$ cat config.mk
export PLATFORM = ihp-sg13g2
export DESIGN_NAME = pipeline_schieber
export DESIGN_NICKNAME = d
export VERILOG_FILES = /design/src/rtl/schieber_pkg.sv /design/src/rtl/schiebe_stufe.sv /design/src/rtl/pipeline_schieber.sv
export SDC_FILE = /design/constraint.sdc
export NUM_CORES = 1
export LEC_CHECK = 0
export BUFFER_PORTS_ARGS = -buffer_cell sg13g2_buf_2
export CORE_MARGIN = 25
export CORE_UTILIZATION = 56
export CTS_CLUSTER_SIZE = 4
export DETAILED_ROUTE_END_ITERATION = 7
export GPL_TIMING_DRIVEN = 0
export PLACE_DENSITY_LB_ADDON = 0.2
export SLEW_MARGIN = 20
export SYNTH_ARGS = -nofsm -noshare
export SYNTH_HDL_FRONTEND = slang
export SYNTH_SLANG_ARGS = --single-unit
$ cat constraint.sdc
create_clock -name Takt -period 1.6 [get_ports Takt]
set_input_delay 0.32 -clock Takt [delete_from_list [all_inputs] [get_ports Takt]]
set_output_delay 0.32 -clock Takt [all_outputs]
set_load 0.03 [all_outputs]
$ cat src/rtl/schieber_pkg.sv
// schieber_pkg: Modus encodings and per-stage control payload shared by the shifter pipeline.
package schieber_pkg;
  localparam logic [2:0] MODUS_SLL = 3'b000;
  localparam logic [2:0] MODUS_SRL = 3'b001;
  localparam logic [2:0] MODUS_SRA = 3'b010;
  localparam logic [2:0] MODUS_ROL = 3'b011;
  localparam logic [2:0] MODUS_ROR = 3'b100;
  typedef struct packed {
    logic       gueltig;
    logic [2:0] modus;
  } stufe_t;
endpackage

$ cat src/rtl/schiebe_stufe.sv
// schiebe_stufe: one combinational shift/rotate step by 2**K; carry port only with SCHIEBER_UEBERTRAG_EN.
module schiebe_stufe import schieber_pkg::*; #(
  parameter int BREITE = 32,
  parameter int K = 0
) (
  input  logic [BREITE-1:0] x,
  input  logic [2:0]        modus,
  input  logic              en,
  output logic [BREITE-1:0] y
`ifdef SCHIEBER_UEBERTRAG_EN
  ,
  input  logic              ci,
  output logic              co
`endif
);
  localparam int M = 1 << K;
  logic [BREITE-1:0] sra;
  assign sra = $signed(x) >>> M;
  always_comb
    y = !en ? x :
        modus == MODUS_SLL ? x << M :
        modus == MODUS_SRL ? x >> M :
        modus == MODUS_SRA ? sra :
        modus == MODUS_ROL ? {x[BREITE-M-1:0], x[BREITE-1:BREITE-M]} :
        modus == MODUS_ROR ? {x[M-1:0], x[BREITE-1:M]} : x;
`ifdef SCHIEBER_UEBERTRAG_EN
  // the last active step's outgoing/wrapped bit is the final carry, so later idle steps just pass it on
  always_comb
    co = !en ? ci :
         (modus == MODUS_SLL || modus == MODUS_ROL) ? x[BREITE-M] :
         (modus == MODUS_SRL || modus == MODUS_SRA || modus == MODUS_ROR) ? x[M-1] : ci;
`endif
endmodule

$ cat src/rtl/pipeline_schieber.sv
// pipeline_schieber: STUFEN-stage barrel shifter with valid/ready flow control.
// Optional Uebertrag output enabled by SCHIEBER_UEBERTRAG_EN.
module pipeline_schieber import schieber_pkg::*; #(
  parameter int BREITE = 32,
  parameter int STUFEN = 2,
  localparam int LOG2BREITE = $clog2(BREITE)
) (
  input  logic                  Takt,
  input  logic                  Reset,
  input  logic                  EingabeGueltig,
  output logic                  EingabeBereit,
  input  logic [BREITE-1:0]     Zahl,
  input  logic [LOG2BREITE-1:0] Stellen,
  input  logic [2:0]            Modus,
  output logic                  AusgabeGueltig,
  input  logic                  AusgabeBereit,
  output logic [BREITE-1:0]     Ergebnis
`ifdef SCHIEBER_UEBERTRAG_EN
  ,
  output logic                  Uebertrag
`endif
);
  localparam int PRO = (LOG2BREITE + STUFEN - 1) / STUFEN;
  stufe_t kopf [STUFEN];
  stufe_t nk [STUFEN];
  logic [BREITE-1:0] daten [STUFEN];
  logic [BREITE-1:0] nd [STUFEN];
  logic [LOG2BREITE-1:0] rest [STUFEN];
  logic [LOG2BREITE-1:0] nr [STUFEN];
  logic [STUFEN:0] weiter;
`ifdef SCHIEBER_UEBERTRAG_EN
  logic ueb [STUFEN];
  logic nc [STUFEN];
`endif
  assign weiter[STUFEN] = AusgabeBereit;
  assign EingabeBereit = !Reset && weiter[0];
  assign AusgabeGueltig = kopf[STUFEN-1].gueltig;
  assign Ergebnis = daten[STUFEN-1];
  for (genvar s = 0; s < STUFEN; s++) begin : g_stufe
    logic [BREITE-1:0] kette [PRO+1];
    logic [2:0] modus;
    logic [LOG2BREITE-1:0] stellen;
`ifdef SCHIEBER_UEBERTRAG_EN
    logic kc [PRO+1];
`endif
    if (s == 0) begin : g_ein
      assign kette[0] = Zahl;
      assign modus = Modus;
      assign stellen = Stellen;
      assign nk[s] = {EingabeGueltig && EingabeBereit, Modus};
`ifdef SCHIEBER_UEBERTRAG_EN
      assign kc[0] = 1'b0;
`endif
    end else begin : g_mitte
      assign kette[0] = daten[s-1];
      assign modus = kopf[s-1].modus;
      assign stellen = rest[s-1];
      assign nk[s] = kopf[s-1];
`ifdef SCHIEBER_UEBERTRAG_EN
      assign kc[0] = ueb[s-1];
`endif
    end
    // stage s owns steps s*PRO .. s*PRO+PRO-1; steps past LOG2BREITE are pass-through
    for (genvar j = 0; j < PRO; j++) begin : g_schritt
      if (s * PRO + j < LOG2BREITE) begin : g_an
        schiebe_stufe #(.BREITE(BREITE), .K(s * PRO + j)) u_stufe (
          .x(kette[j]),
          .modus(modus),
          .en(stellen[s*PRO+j]),
          .y(kette[j+1])
`ifdef SCHIEBER_UEBERTRAG_EN
          ,
          .ci(kc[j]),
          .co(kc[j+1])
`endif
        );
      end else begin : g_aus
        assign kette[j+1] = kette[j];
`ifdef SCHIEBER_UEBERTRAG_EN
        assign kc[j+1] = kc[j];
`endif
      end
    end
    assign nd[s] = kette[PRO];
    assign nr[s] = stellen;
    assign weiter[s] = !kopf[s].gueltig || weiter[s+1];
`ifdef SCHIEBER_UEBERTRAG_EN
    assign nc[s] = kc[PRO];
`endif
  end
  always_ff @(posedge Takt)
    for (int s = 0; s < STUFEN; s++)
      if (Reset) begin
        kopf[s] <= '0;
        daten[s] <= '0;
        rest[s] <= '0;
      end else if (weiter[s]) begin
        kopf[s] <= nk[s];
        if (nk[s].gueltig) begin
          daten[s] <= nd[s];
          rest[s] <= nr[s];
        end
      end
`ifdef SCHIEBER_UEBERTRAG_EN
  assign Uebertrag = ueb[STUFEN-1];
  always_ff @(posedge Takt)
    for (int s = 0; s < STUFEN; s++)
      if (Reset) ueb[s] <= 1'b0;
      else if (weiter[s] && nk[s].gueltig) ueb[s] <= nc[s];
`endif
endmodule

==> results.py, run 1 <==
metrics = {
    "setup_path": {
        "crit_type": "in -> reg",
        "crit_fanout": 8,
        "worstSetupStartpoint": "Modus[2]",
        "rr_startpoint": "kopf[0][1]",
        "end_kind": "flip-flop",
        "cp-start-kind": "primary input",
        "required_ns": 1.77,
        "crit_arrival_ns": 1.84,
    },
    "cts": {
        "clockRootBuffer": "buf_8",
        "hold_buffers": 0,
        "cts_tree": "built",
        "numCtsBuffers": 17,
        "htreeDepth": 4,
        "clkSinkCount": 71,
        "clock_latency_ns": 0.31,
        "cts_max_path_buffers": 2,
        "clk_pin_slew_ns": 0.03,
    },
    "power_and_ir_drop": {
        "powerDensity_nw_per_um2": 363,
        "switching_share_pct": 28.5,
        "clkPwrFrac_pct": 30.8,
        "seqPwrFrac_pct": 38.6,
        "p_leak_uw": 0.492,
        "comb_power_share_pct": 30.7,
        "power_uw": 6980,
        "p_int_uw": 4990,
        "ir_worst_vdd_uv": 12400,
        "power.switching_uw": 1990,
    },
    "floorplanning": {
        "num_rows": 41,
        "die_h_um": 208,
        "dieArea_um2": 43500,
        "start_util_pct": 57.5,
        "die_width_um": 208,
        "taps": 0,
        "core_region_area_um2": 24500,
        "io_pins": 78,
    },
    "sta": {
        "finalSetupViolCount": 16,
        "worst_pin_slew_ns": 0.332,
        "drv_fanout": 1,
        "report.final.slew_viol_count": 0,
        "skew_ns": 0.0215,
        "finalHoldViolCount": 0,
        "rsz0062_at_grt": "yes",
        "period_needed_ns": 1.67,
        "timing.final.ws_setup_ns": -0.0678,
        "fmax_mhz": 600,
        "whs_ns": 0.187,
        "relSlewSlack_pct": 86.8,
        "min_period_over_period_pct": 104,
    },
    "finish": {
        "diodes": 0,
        "fillCellCount": 1030,
        "final_cell_mix": "187 x o21ai_1, 164 x buf_1, 158 x buf_2",
        "layout-drive-gt1-share_pct": 21.1,
        "finish.net_count": 1628,
        "area_delta_synth_final_pct": 36.7,
        "post-route-util_pct": 78.6,
        "final_common_cell": "o21ai_1",
    },
    "global_route": {
        "overflow": 0,
        "grt_pass1_vias": 10200,
        "track_usage_pct": 14.4,
        "grt_antenna_before_repair": 0,
        "grt_max_degree": 17,
        "grt_pass1_wl_mm": 71.2,
    },
    "drt": {
        "routed_wl_mm": 51.6,
        "drt-initial-drc-count": 1844,
        "detail-route-antenna-nets": 0,
        "wl_per_cell_um": 32.5,
        "remaining_drc_errors": 0,
        "vias": 11900,
        "firstDrtPassIters": 5,
        "vias_per_cell": 7.46,
    },
    "synth": {
        "yosys.area_share.xor_xnor_pct": 0.413,
        "ys_ff_latch": 71,
        "seq_area_frac_synth_pct": 24.7,
        "synth_comb_area_leader": "compound AO/OA/AOI/OAI gates",
        "yosys.area_share.simple_pct": 27.7,
        "synth.avg_cell_area_um2": 11.6,
        "ys_types": 35,
        "netlist_instances": 1216,
        "syn-cell-area_um2": 14100,
        "synthMuxAreaShare_pct": 2.97,
        "synth_compound_area_share_pct": 34.1,
        "ys_dominant_reg_cell": "dfrbpq_1",
        "ys_warn_count": 1,
    },
    "placed_design": {
        "port_buffers": 66,
        "place.detailed.hpwl_mm": 37.2,
        "gp_congestion": 0.616,
    },
    "worst_hold_path": {
        "hold_path_class": "in -> reg",
        "hold_path.startpoint": "EingabeGueltig",
    },
    "flow_run": {
        "drv.max_cap_violation_count": 0,
    },
    "run_status": {
        "status": "complete, but fails checks",
        "violations": "max-fanout violations, negative setup slack",
    },
}
worst paths after layout:
kind	end	slack [ns]	cells after the start
worst max-delay path	daten[0][1]	-0.07	14
worst min register to register	daten[1][16]	0.28	2
worst max register to register	daten[1][24]	-0.05	13
worst min-delay path	kopf[0][3]	0.19	3
synth_stat cells, types with 2 or more instances:
| master | number | area [um2] |
|---|---|---|
| o21ai_1 | 187 | 1700 |
| nand2_1 | 130 | 943 |
| nor2_1 | 117 | 849 |
| a21oi_1 | 97 | 880 |
| buf_1 | 95 | 689 |
| a22oi_1 | 88 | 955 |
| dfrbpq_1 | 71 | 3480 |
| inv_1 | 57 | 310 |
| a221oi_1 | 52 | 755 |
| nand3_1 | 43 | 390 |
| nand2b_1 | 41 | 372 |
| a21o_1 | 39 | 495 |
| nor3_1 | 29 | 263 |
| buf_2 | 28 | 254 |
| or2_1 | 28 | 254 |
| and2_1 | 25 | 227 |
| mux2_1 | 23 | 417 |
| nor2b_1 | 14 | 127 |
| nand3b_1 | 10 | 127 |
| nor4_1 | 6 | 65.3 |
| and3_1 | 5 | 63.5 |
| buf_8 | 5 | 118 |
| nand4_1 | 4 | 43.5 |
| nor2_2 | 4 | 43.5 |
| or3_1 | 3 | 38.1 |
| or4_1 | 3 | 43.5 |
| xnor2_1 | 3 | 43.5 |
| buf_4 | 2 | 29.0 |
kinds of logic (layout without fill, tap and decap cells):
group / count (synthesis) / after routing
flip-flops: 71 / 71
XOR/XNOR: 4 / 4
AND/OR/NAND/NOR: 465 / 465
AO/OA/AOI/OAI: 464 / 464
buffers and inverters: 188 / 493
other: 1 / 71
multiplexers: 23 / 23
through the flow:
step	instances	TNS, ns	setup WS, ns	area, um2
after floorplan	1286	-0.0741	-0.0439	14600
final	1591	-0.454	-0.0678	19200
after global routing	1591	-2.89	-0.150	19200
after CTS	1520	0	0.000610	17600
after detailed placement	1440	-30.18	-0.888	15900
after global placement	1352	-12.39	-0.590	15200
critical path, stage by stage:
cell and delay [ns]:
buf_16 0.06, buf_16 0.07, buf_16 0.07, buf_16 0.07, buf_16 0.07, nand2b_1 0.04
o21ai_1 0.05, a221oi_1 0.18, buf_2 0.16, a21o_1 0.14, nand4_1 0.17, a21o_1 0.15
a221oi_1 0.15, or3_1 0.12
power by group through the flow:
stage	combinational, uW	clock, uW	sequential [uW]
final	2140	2150	2690
after global routing	2250	2250	2700
after CTS	1740	2170	2680
after detailed placement	1590	0	2700
after global placement	1500	0	2700
after floorplan	1030	0	2690
repair_timing:
| item | CTS | global route |
|---|---|---|
| resized for setup | 124 | 170 |
| gates cloned | 0 | 0 |
| setup endpoints to repair | 64 | 64 |
| pin swaps | 41 | 80 |
| setup buffers | 56 | 75 |
| endpoints found under the hold margin | 0 | 0 |
state kept, by name, summed over array words and instances (netlist names):
name,cells
daten,64
kopf,5
rest,2
per-layer routing:
| layer | share of wire [%] | wire [um] | global-route usage, % | vias up |
|---|---|---|---|---|
| Metal4 | 18 | 9220 | 1.68 | 154 |
| Metal1 | - | - | - | 5042 |
| Metal2 | 38 | 19400 | 32.9 | 5171 |
| Metal5 | 2.1 | 1080 | 0.122 | - |
| Metal3 | 42 | 21900 | 23.9 | 1494 |
layout make-up:
cell class              count  area (um2)  area share [%]
flip-flops and latches     71        3490            18.1
clock inverters             9        49.0           0.255
clock buffers              17         749            3.90
plain buffers             124        1460            7.58
tie cells                  71         515            2.68
inverters                  58         319            1.66
repair buffers            285        3200            16.7
multi-input cells         956        9450            49.2
No activity file was read; power rests on OpenSTA's default activity.
==> inputs of run 2 (changes only) <==
--- a/config.mk
+++ b/config.mk
@@ -7,7 +7,7 @@
 export LEC_CHECK = 0
 export BUFFER_PORTS_ARGS = -buffer_cell sg13g2_buf_2
 export CORE_MARGIN = 25
-export CORE_UTILIZATION = 56
+export CORE_UTILIZATION = 60
 export CTS_CLUSTER_SIZE = 4
 export DETAILED_ROUTE_END_ITERATION = 7
 export GPL_TIMING_DRIVEN = 0
@@ -15,4 +15,5 @@
 export SLEW_MARGIN = 20
 export SYNTH_ARGS = -nofsm -noshare
 export SYNTH_HDL_FRONTEND = slang
+export SYNTH_HIERARCHICAL = 1
 export SYNTH_SLANG_ARGS = --single-unit
==> constraint.sdc (replaced) <==
create_clock -name Takt -period 2.1 [get_ports Takt]
set_input_delay 0.42 -clock Takt [delete_from_list [all_inputs] [get_ports Takt]]
set_output_delay 0.42 -clock Takt [all_outputs]
set_load 0.03 [all_outputs]
==> run 2 against run 1 <==
  * The flow still finishes with violations (max-fanout violations, negative setup slack)
  * Sequential cell count unchanged
  * Register-to-register slack better by 0.06 ns
  * Via count up 3.7%
  * Setup slack gained 0.018 ns
  * Critical path type unchanged
  * Sequential power decreased by 23%
  * Wire length shrank 3.3%
  * Cell count increased by 9.4%
  * Global-route usage fell by 0.85 points
  * Largest cell class unchanged
  * Non-clock buffer count up 20
==> results.py, run 2 <==
metrics = {
    "finish": {
        "largest_reg_flops": 64,
        "finish.net_count": 1778,
        "diodes": 0,
        "layout-drive-gt1-share_pct": 19.0,
        "final-instance-count-excl-fill": 1741,
        "area_delta_synth_final_pct": 28.6,
        "final_common_cell": "buf_1",
        "final_cell_mix": "200 x buf_1, 194 x o21ai_1, 153 x buf_2",
        "post-route-util_pct": 79.0,
        "regMostFlops": "daten",
        "top_regs": "daten: 64 flops, kopf: 5 flops, rest: 2 flops",
    },
    "synth": {
        "synth_top_area_cell": "dfrbpq_1",
        "synth_comb_area_leader": "compound AO/OA/AOI/OAI gates",
        "synth_top_area_share_pct": 21.1,
        "post-synth-top-count-cell": "o21ai_1",
        "netlist_instances": 1335,
        "synth.avg_cell_area_um2": 12.4,
        "synthMuxAreaShare_pct": 13.5,
        "synthTopCellsByCount": "194 x o21ai_1, 150 x nand2_1, 133 x inv_1",
        "syn-cell-area_um2": 16500,
        "synth.area.top_cells": "dfrbpq_1 21%, mux2_1 13%, o21ai_1 11%",
        "seq_area_frac_synth_pct": 21.1,
        "ys_warn_count": 8,
        "synth_compound_area_share_pct": 29.0,
        "yosys.area_share.simple_pct": 21.8,
        "yosys.area_share.xor_xnor_pct": 0.616,
        "ys_types": 38,
        "ys_dominant_reg_cell": "dfrbpq_1",
        "ys_ff_latch": 71,
    },
    "setup_path": {
        "cp-start-kind": "primary input",
        "r2r-end": "daten[1][31]",
        "r2r_slack_ns": 0.01,
        "crit_type": "in -> reg",
        "cp_slowest_stage_delay_ns": 0.14,
        "worstSetupStartpoint": "Modus[0]",
        "reg2regPathDepth": 22,
        "end_kind": "flip-flop",
        "cp_cell_sequence": "buf_16 > buf_16 > o21ai_1 > nand2_2 > buf_8 > buf_16 > buf_16 > buf_16 > a22oi_1 > nand2_2 > nand2b_1 > a21oi_2 > o21ai_1 > a21oi_2 > nand2b_1 > buf_2 > nand3_1 > a21oi_2 > a21oi_2 > mux2_1",
        "worst_path_max_delay_cell": "o21ai_1",
        "required_ns": 2.28,
        "crit_fanout": 7,
        "crit_top_cell": "buf_16",
        "crit_end": "daten[0][29]",
        "crit_arrival_ns": 2.33,
        "rr_startpoint": "kopf[0][1]",
    },
    "run_status": {
        "violations": "max-fanout violations, negative setup slack",
        "status": "complete, but fails checks",
    },
    "drt": {
        "routed_wl_mm": 49.9,
        "wl_per_cell_um": 28.7,
        "vias_per_cell": 7.07,
        "firstDrtPassIters": 5,
        "drt-initial-drc-count": 1369,
        "vias": 12300,
        "detail-route-antenna-nets": 0,
        "remaining_drc_errors": 0,
    },
    "power_and_ir_drop": {
        "power.switching_uw": 1740,
        "switching_share_pct": 30.1,
        "powerDensity_nw_per_um2": 273,
        "p_leak_uw": 0.533,
        "seqPwrFrac_pct": 35.9,
        "ir_worst_vdd_uv": 11600,
        "power_uw": 5790,
        "clkPwrFrac_pct": 28.6,
        "comb_power_share_pct": 35.5,
        "p_int_uw": 4040,
    },
    "global_route": {
        "grt_pass1_vias": 11000,
        "overflow": 0,
        "grt_pass1_wl_mm": 73.0,
        "grt_max_degree": 17,
        "grt_antenna_before_repair": 0,
        "track_usage_pct": 13.5,
    },
    "cts": {
        "cts_tree": "built",
        "clk_pin_slew_ns": 0.03,
        "cts_max_path_buffers": 2,
        "htreeDepth": 4,
        "numCtsBuffers": 17,
        "hold_buffers": 0,
        "clock_latency_ns": 0.30,
        "clockRootBuffer": "buf_8",
        "clkSinkCount": 71,
    },
    "flow_run": {
        "drv.max_cap_violation_count": 0,
    },
    "sta": {
        "report.final.slew_viol_count": 0,
        "finalHoldViolCount": 0,
        "timing.final.ws_setup_ns": -0.0500,
        "tns_ns": -0.129,
        "skew_ns": 0.00919,
        "drv_fanout": 1,
        "rsz0062_at_grt": "yes",
        "relSlewSlack_pct": 84.2,
        "period_needed_ns": 2.15,
        "fmax_mhz": 465,
        "finalSetupViolCount": 4,
        "min_period_over_period_pct": 102,
        "worst_pin_slew_ns": 0.396,
    },
    "floorplanning": {
        "core_region_area_um2": 26800,
        "dieArea_um2": 46600,
        "io_pins": 78,
        "num_rows": 43,
        "taps": 0,
        "start_util_pct": 61.5,
        "die_width_um": 216,
        "die_h_um": 216,
    },
    "placed_design": {
        "port_buffers": 76,
        "place_ws_ns": -1.05,
        "place_inst": 1604,
        "gp_congestion": 0.565,
        "place.detailed.hpwl_mm": 37.0,
    },
    "worst_hold_path": {
        "hold_path_class": "reg -> reg",
        "hold_depth": 2,
    },
}
run 2: cells by family (layout without fill, tap and decap cells):
kind of cell,after synthesis,in the layout
DFF,71,71
muxes,123,123
AOI/OAI and AO/OA,445,445
other,1,71
xor gates and xnor gates,7,7
buffers and inverters,258,594
and+or+nand+nor,430,430
run 2: worst min path at each step:
stage | start | end | slack, ns
floorplan | kopf[0][3] | daten[1][0] | 0.35
global placement | daten[1][8] | daten[1][8] | 0.29
detailed placement | daten[1][2] | daten[1][2] | 0.29
CTS | EingabeGueltig | kopf[0][3] | 0.29
global route | Stellen[3] | rest[0][3] | 0.30
finish | daten[1][7] | daten[1][7] | 0.30
run 2: what timing repair did:
item,in CTS,in global routing
cloned,0,0
endpoints found under the hold margin,0,0
setup endpoints to repair,62,60
resized for setup,75,107
setup buffers,68,48
pin swaps,46,65
run 2: final cells by class:
type,count,area [um2]
clock inverter,9,49.0
timing repair buffer,312,3100
inverter,139,791
sequential,71,3480
clock buffer,17,749
fill,1127,5630
tie,71,515
multi-input combinational,1005,10900
buffer,117,1590
run 2: stage by stage:
| stage | instance area, um2 | hold slack (ns) |
|---|---|---|
| global route | 21200 | 0.302 |
| finish | 21200 | 0.296 |
| CTS | 20200 | 0.285 |
| floorplan | 17000 | 0.352 |
| detailed placement | 18600 | 0.289 |
| global placement | 17700 | 0.289 |
run 2: power by group through the flow:
stage                     sequential, uW  combinational [uW]  clock [uW]
after global routing                2090                2180        1730
after global placement              2090                1590           0
after CTS                           2070                1840        1670
after floorplan                     2080                1200           0
final                               2080                2050        1660
after detailed placement            2090                1710           0
run 2: metal layers:
metal	vias up	part of all wire (%)	wire (um)	track usage [%]
Metal4	75	14	6930	1.92
Metal2	5491	42	21100	32.4
Metal5	-	1.6	794	0.592
Metal1	5568	-	-	-
Metal3	1169	42	21100	20.6
run 2: worst max-delay path, delay by kind of cell:
family	cells	cell delay [ns]
compound gates	7	0.70
buf+inv	7	0.55
simple gates	5	0.53
mux	1	0.12
==> inputs of run 3 (changes only) <==
--- a/config.mk
+++ b/config.mk
@@ -11,7 +11,7 @@
 export CTS_CLUSTER_SIZE = 4
 export DETAILED_ROUTE_END_ITERATION = 7
 export GPL_TIMING_DRIVEN = 0
-export PLACE_DENSITY_LB_ADDON = 0.2
+export PLACE_DENSITY = 0.86
 export SLEW_MARGIN = 20
 export SYNTH_ARGS = -nofsm -noshare
 export SYNTH_HDL_FRONTEND = slang
==> run 3 against run 2 <==
  * Critical endpoint is now daten[0][2]
  * Fmax decreased by 1.6%
  * Via count increased by 3.5%
  * Design area increased by 1.7%
  * Die area unchanged
  * The run still ends with max-fanout violations, negative setup slack unresolved
  * Setup slack got worse by 0.034 ns
  * Wire length increased by 8.3%
  * Worst hold slack about the same
  * Register-to-register slack got worse by 0.07 ns
  * Critical path depth decreased by 1
  * Power increased by 1.7%
  * Critical path type unchanged
==> results.py, run 3 (synthesis gave the netlist of run 2 again) <==
metrics = {
    "run_status": {
        "status": "complete, but fails checks",
        "violations": "max-fanout violations, negative setup slack",
    },
    "global_route": {
        "groute.layer.metal4.usage_pct": 1.96,
        "grtUsagemetal2_pct": 32.8,
        "grt_pass1_vias": 11000,
        "grt_pass1_wl_mm": 73.5,
        "track_usage_pct": 13.6,
        "grt_max_degree": 17,
        "grt_antenna_before_repair": 0,
        "use_metal3_pct": 20.9,
        "overflow": 0,
        "busiest_layer": "Metal2",
    },
    "power_and_ir_drop": {
        "power.switching_uw": 1810,
        "power_uw": 5890,
        "switching_share_pct": 30.7,
        "powerDensity_nw_per_um2": 273,
        "clkPwrFrac_pct": 28.3,
        "comb_power_share_pct": 36.4,
        "p_int_uw": 4080,
        "ir_worst_vdd_uv": 14200,
        "seqPwrFrac_pct": 35.3,
        "p_leak_uw": 0.537,
    },
    "floorplanning": {
        "dieArea_um2": 46600,
        "io_pins": 78,
        "die_width_um": 216,
        "die_h_um": 216,
        "taps": 0,
        "start_util_pct": 61.5,
        "core_region_area_um2": 26800,
        "num_rows": 43,
    },
    "finish": {
        "top_regs": "daten: 64 flops, kopf: 5 flops, rest: 2 flops",
        "finish.net_count": 1796,
        "layout-drive-gt1-share_pct": 20.2,
        "regMostFlops": "daten",
        "final_common_cell": "buf_1",
        "fillCellCount": 1015,
        "post-route-util_pct": 80.3,
        "area_delta_synth_final_pct": 30.7,
        "diodes": 0,
        "largest_reg_flops": 64,
        "final_cell_mix": "212 x buf_1, 194 x o21ai_1, 149 x buf_2",
    },
    "setup_path": {
        "cp-start-kind": "primary input",
        "reg2regPathDepth": 12,
        "end_kind": "flip-flop",
        "required_ns": 2.27,
        "crit_fanout": 8,
        "crit_arrival_ns": 2.36,
        "crit_type": "in -> reg",
    },
    "flow_run": {
        "drv.max_cap_violation_count": 0,
    },
    "sta": {
        "worst_pin_slew_ns": 0.414,
        "tns_ns": -0.522,
        "fmax_mhz": 458,
        "period_needed_ns": 2.18,
        "skew_ns": 0.00620,
        "finalHoldViolCount": 0,
        "drv_fanout": 1,
        "rsz0062_at_grt": "yes",
        "finalSetupViolCount": 11,
        "min_period_over_period_pct": 104,
        "report.final.slew_viol_count": 0,
        "timing.final.ws_setup_ns": -0.0842,
        "relSlewSlack_pct": 83.5,
    },
    "placed_design": {
        "place_ws_ns": -0.973,
        "gp_congestion": 0.569,
        "port_buffers": 76,
        "place.detailed.hpwl_mm": 37.2,
    },
    "worst_hold_path": {
        "hold_depth": 2,
        "hold_path_class": "reg -> reg",
    },
    "cts": {
        "clkSinkCount": 71,
        "numCtsBuffers": 17,
        "cts_max_path_buffers": 2,
        "clk_pin_slew_ns": 0.03,
        "cts_tree": "built",
        "htreeDepth": 4,
        "clock_latency_ns": 0.30,
        "clockRootBuffer": "buf_8",
    },
    "drt": {
        "remaining_drc_errors": 0,
        "detail-route-antenna-nets": 0,
        "wl_per_cell_um": 30.7,
        "vias_per_cell": 7.24,
        "vias": 12700,
        "routed_wl_mm": 54.0,
        "firstDrtPassIters": 7,
        "drt-initial-drc-count": 1780,
    },
}
[run 3: changes by cell type in the layout (fill, tap and decap cells not counted), sizes merged]
cell,change
buf,+18
[run 3: per-stage QoR]
step | std cells | instance area [um2] | hold slack (ns)
2_1_floorplan | 1405 | 17000 | 0.352
3_3_place_gp | 1481 | 17700 | 0.288
3_5_place_dp | 1604 | 18600 | 0.290
4_1_cts | 1696 | 20200 | 0.284
5_1_grt | 1759 | 21600 | 0.280
6_report | 1759 | 21600 | 0.295
[run 3: per-layer routing]
metal	vias up	wire length, um
Metal3	1368	21800
Metal5	-	751
Metal1	5601	-
Metal2	5670	22700
Metal4	89	8780
[run 3: worst paths after layout]
path | end | start | slack, ns
worst min-delay path | daten[1][7] | daten[1][7] | 0.30
worst max register to register | daten[1][27] | kopf[0][2] | -0.06
worst min register to register | daten[1][7] | daten[1][7] | 0.30
worst max-delay path | daten[0][2] | Modus[2] | -0.08
[run 3: timing repair]
action	in CTS	in global routing
gates resized for setup	79	126
pin swaps	47	68
setup buffers	66	66
gates cloned	0	0
hold buffers	0	0
setup endpoints to repair	64	58
[run 3: layout make-up]
| class | instances | area (um2) | share of cell area [%] |
|---|---|---|---|
| Buffer | 118 | 1630 | 7.55 |
| Multi-Input combinational cell | 1005 | 11000 | 50.8 |
| Clock inverter | 9 | 49.0 | 0.227 |
| Inverter | 139 | 806 | 3.74 |
| Timing Repair Buffer | 329 | 3370 | 15.6 |
| Clock buffer | 17 | 749 | 3.47 |
| Tie cell | 71 | 515 | 2.39 |
| Sequential cell | 71 | 3480 | 16.1 |
[run 3: critical path, stage by stage]
cell	delay, ns
buf_8	0.06
buf_8	0.07
buf_16	0.07
o21ai_1	0.06
nand2_2	0.13
buf_8	0.11
buf_16	0.08
buf_16	0.07
buf_16	0.07
a22oi_1	0.09
nand2_1	0.17
a221oi_1	0.23
a221oi_1	0.09
buf_2	0.13
nand2_2	0.03
o21ai_1	0.06
a221oi_1	0.17
nor2_1	0.09
mux2_1	0.14
[run 3: power groups by stage]
stage,Clock (uW),Sequential (uW),Combinational [uW]
2_1_floorplan,0,2080,1200
3_3_place_gp,0,2090,1580
3_5_place_dp,0,2090,1710
4_1_cts,1670,2080,1850
5_1_grt,1730,2090,2280
6_report,1670,2080,2140
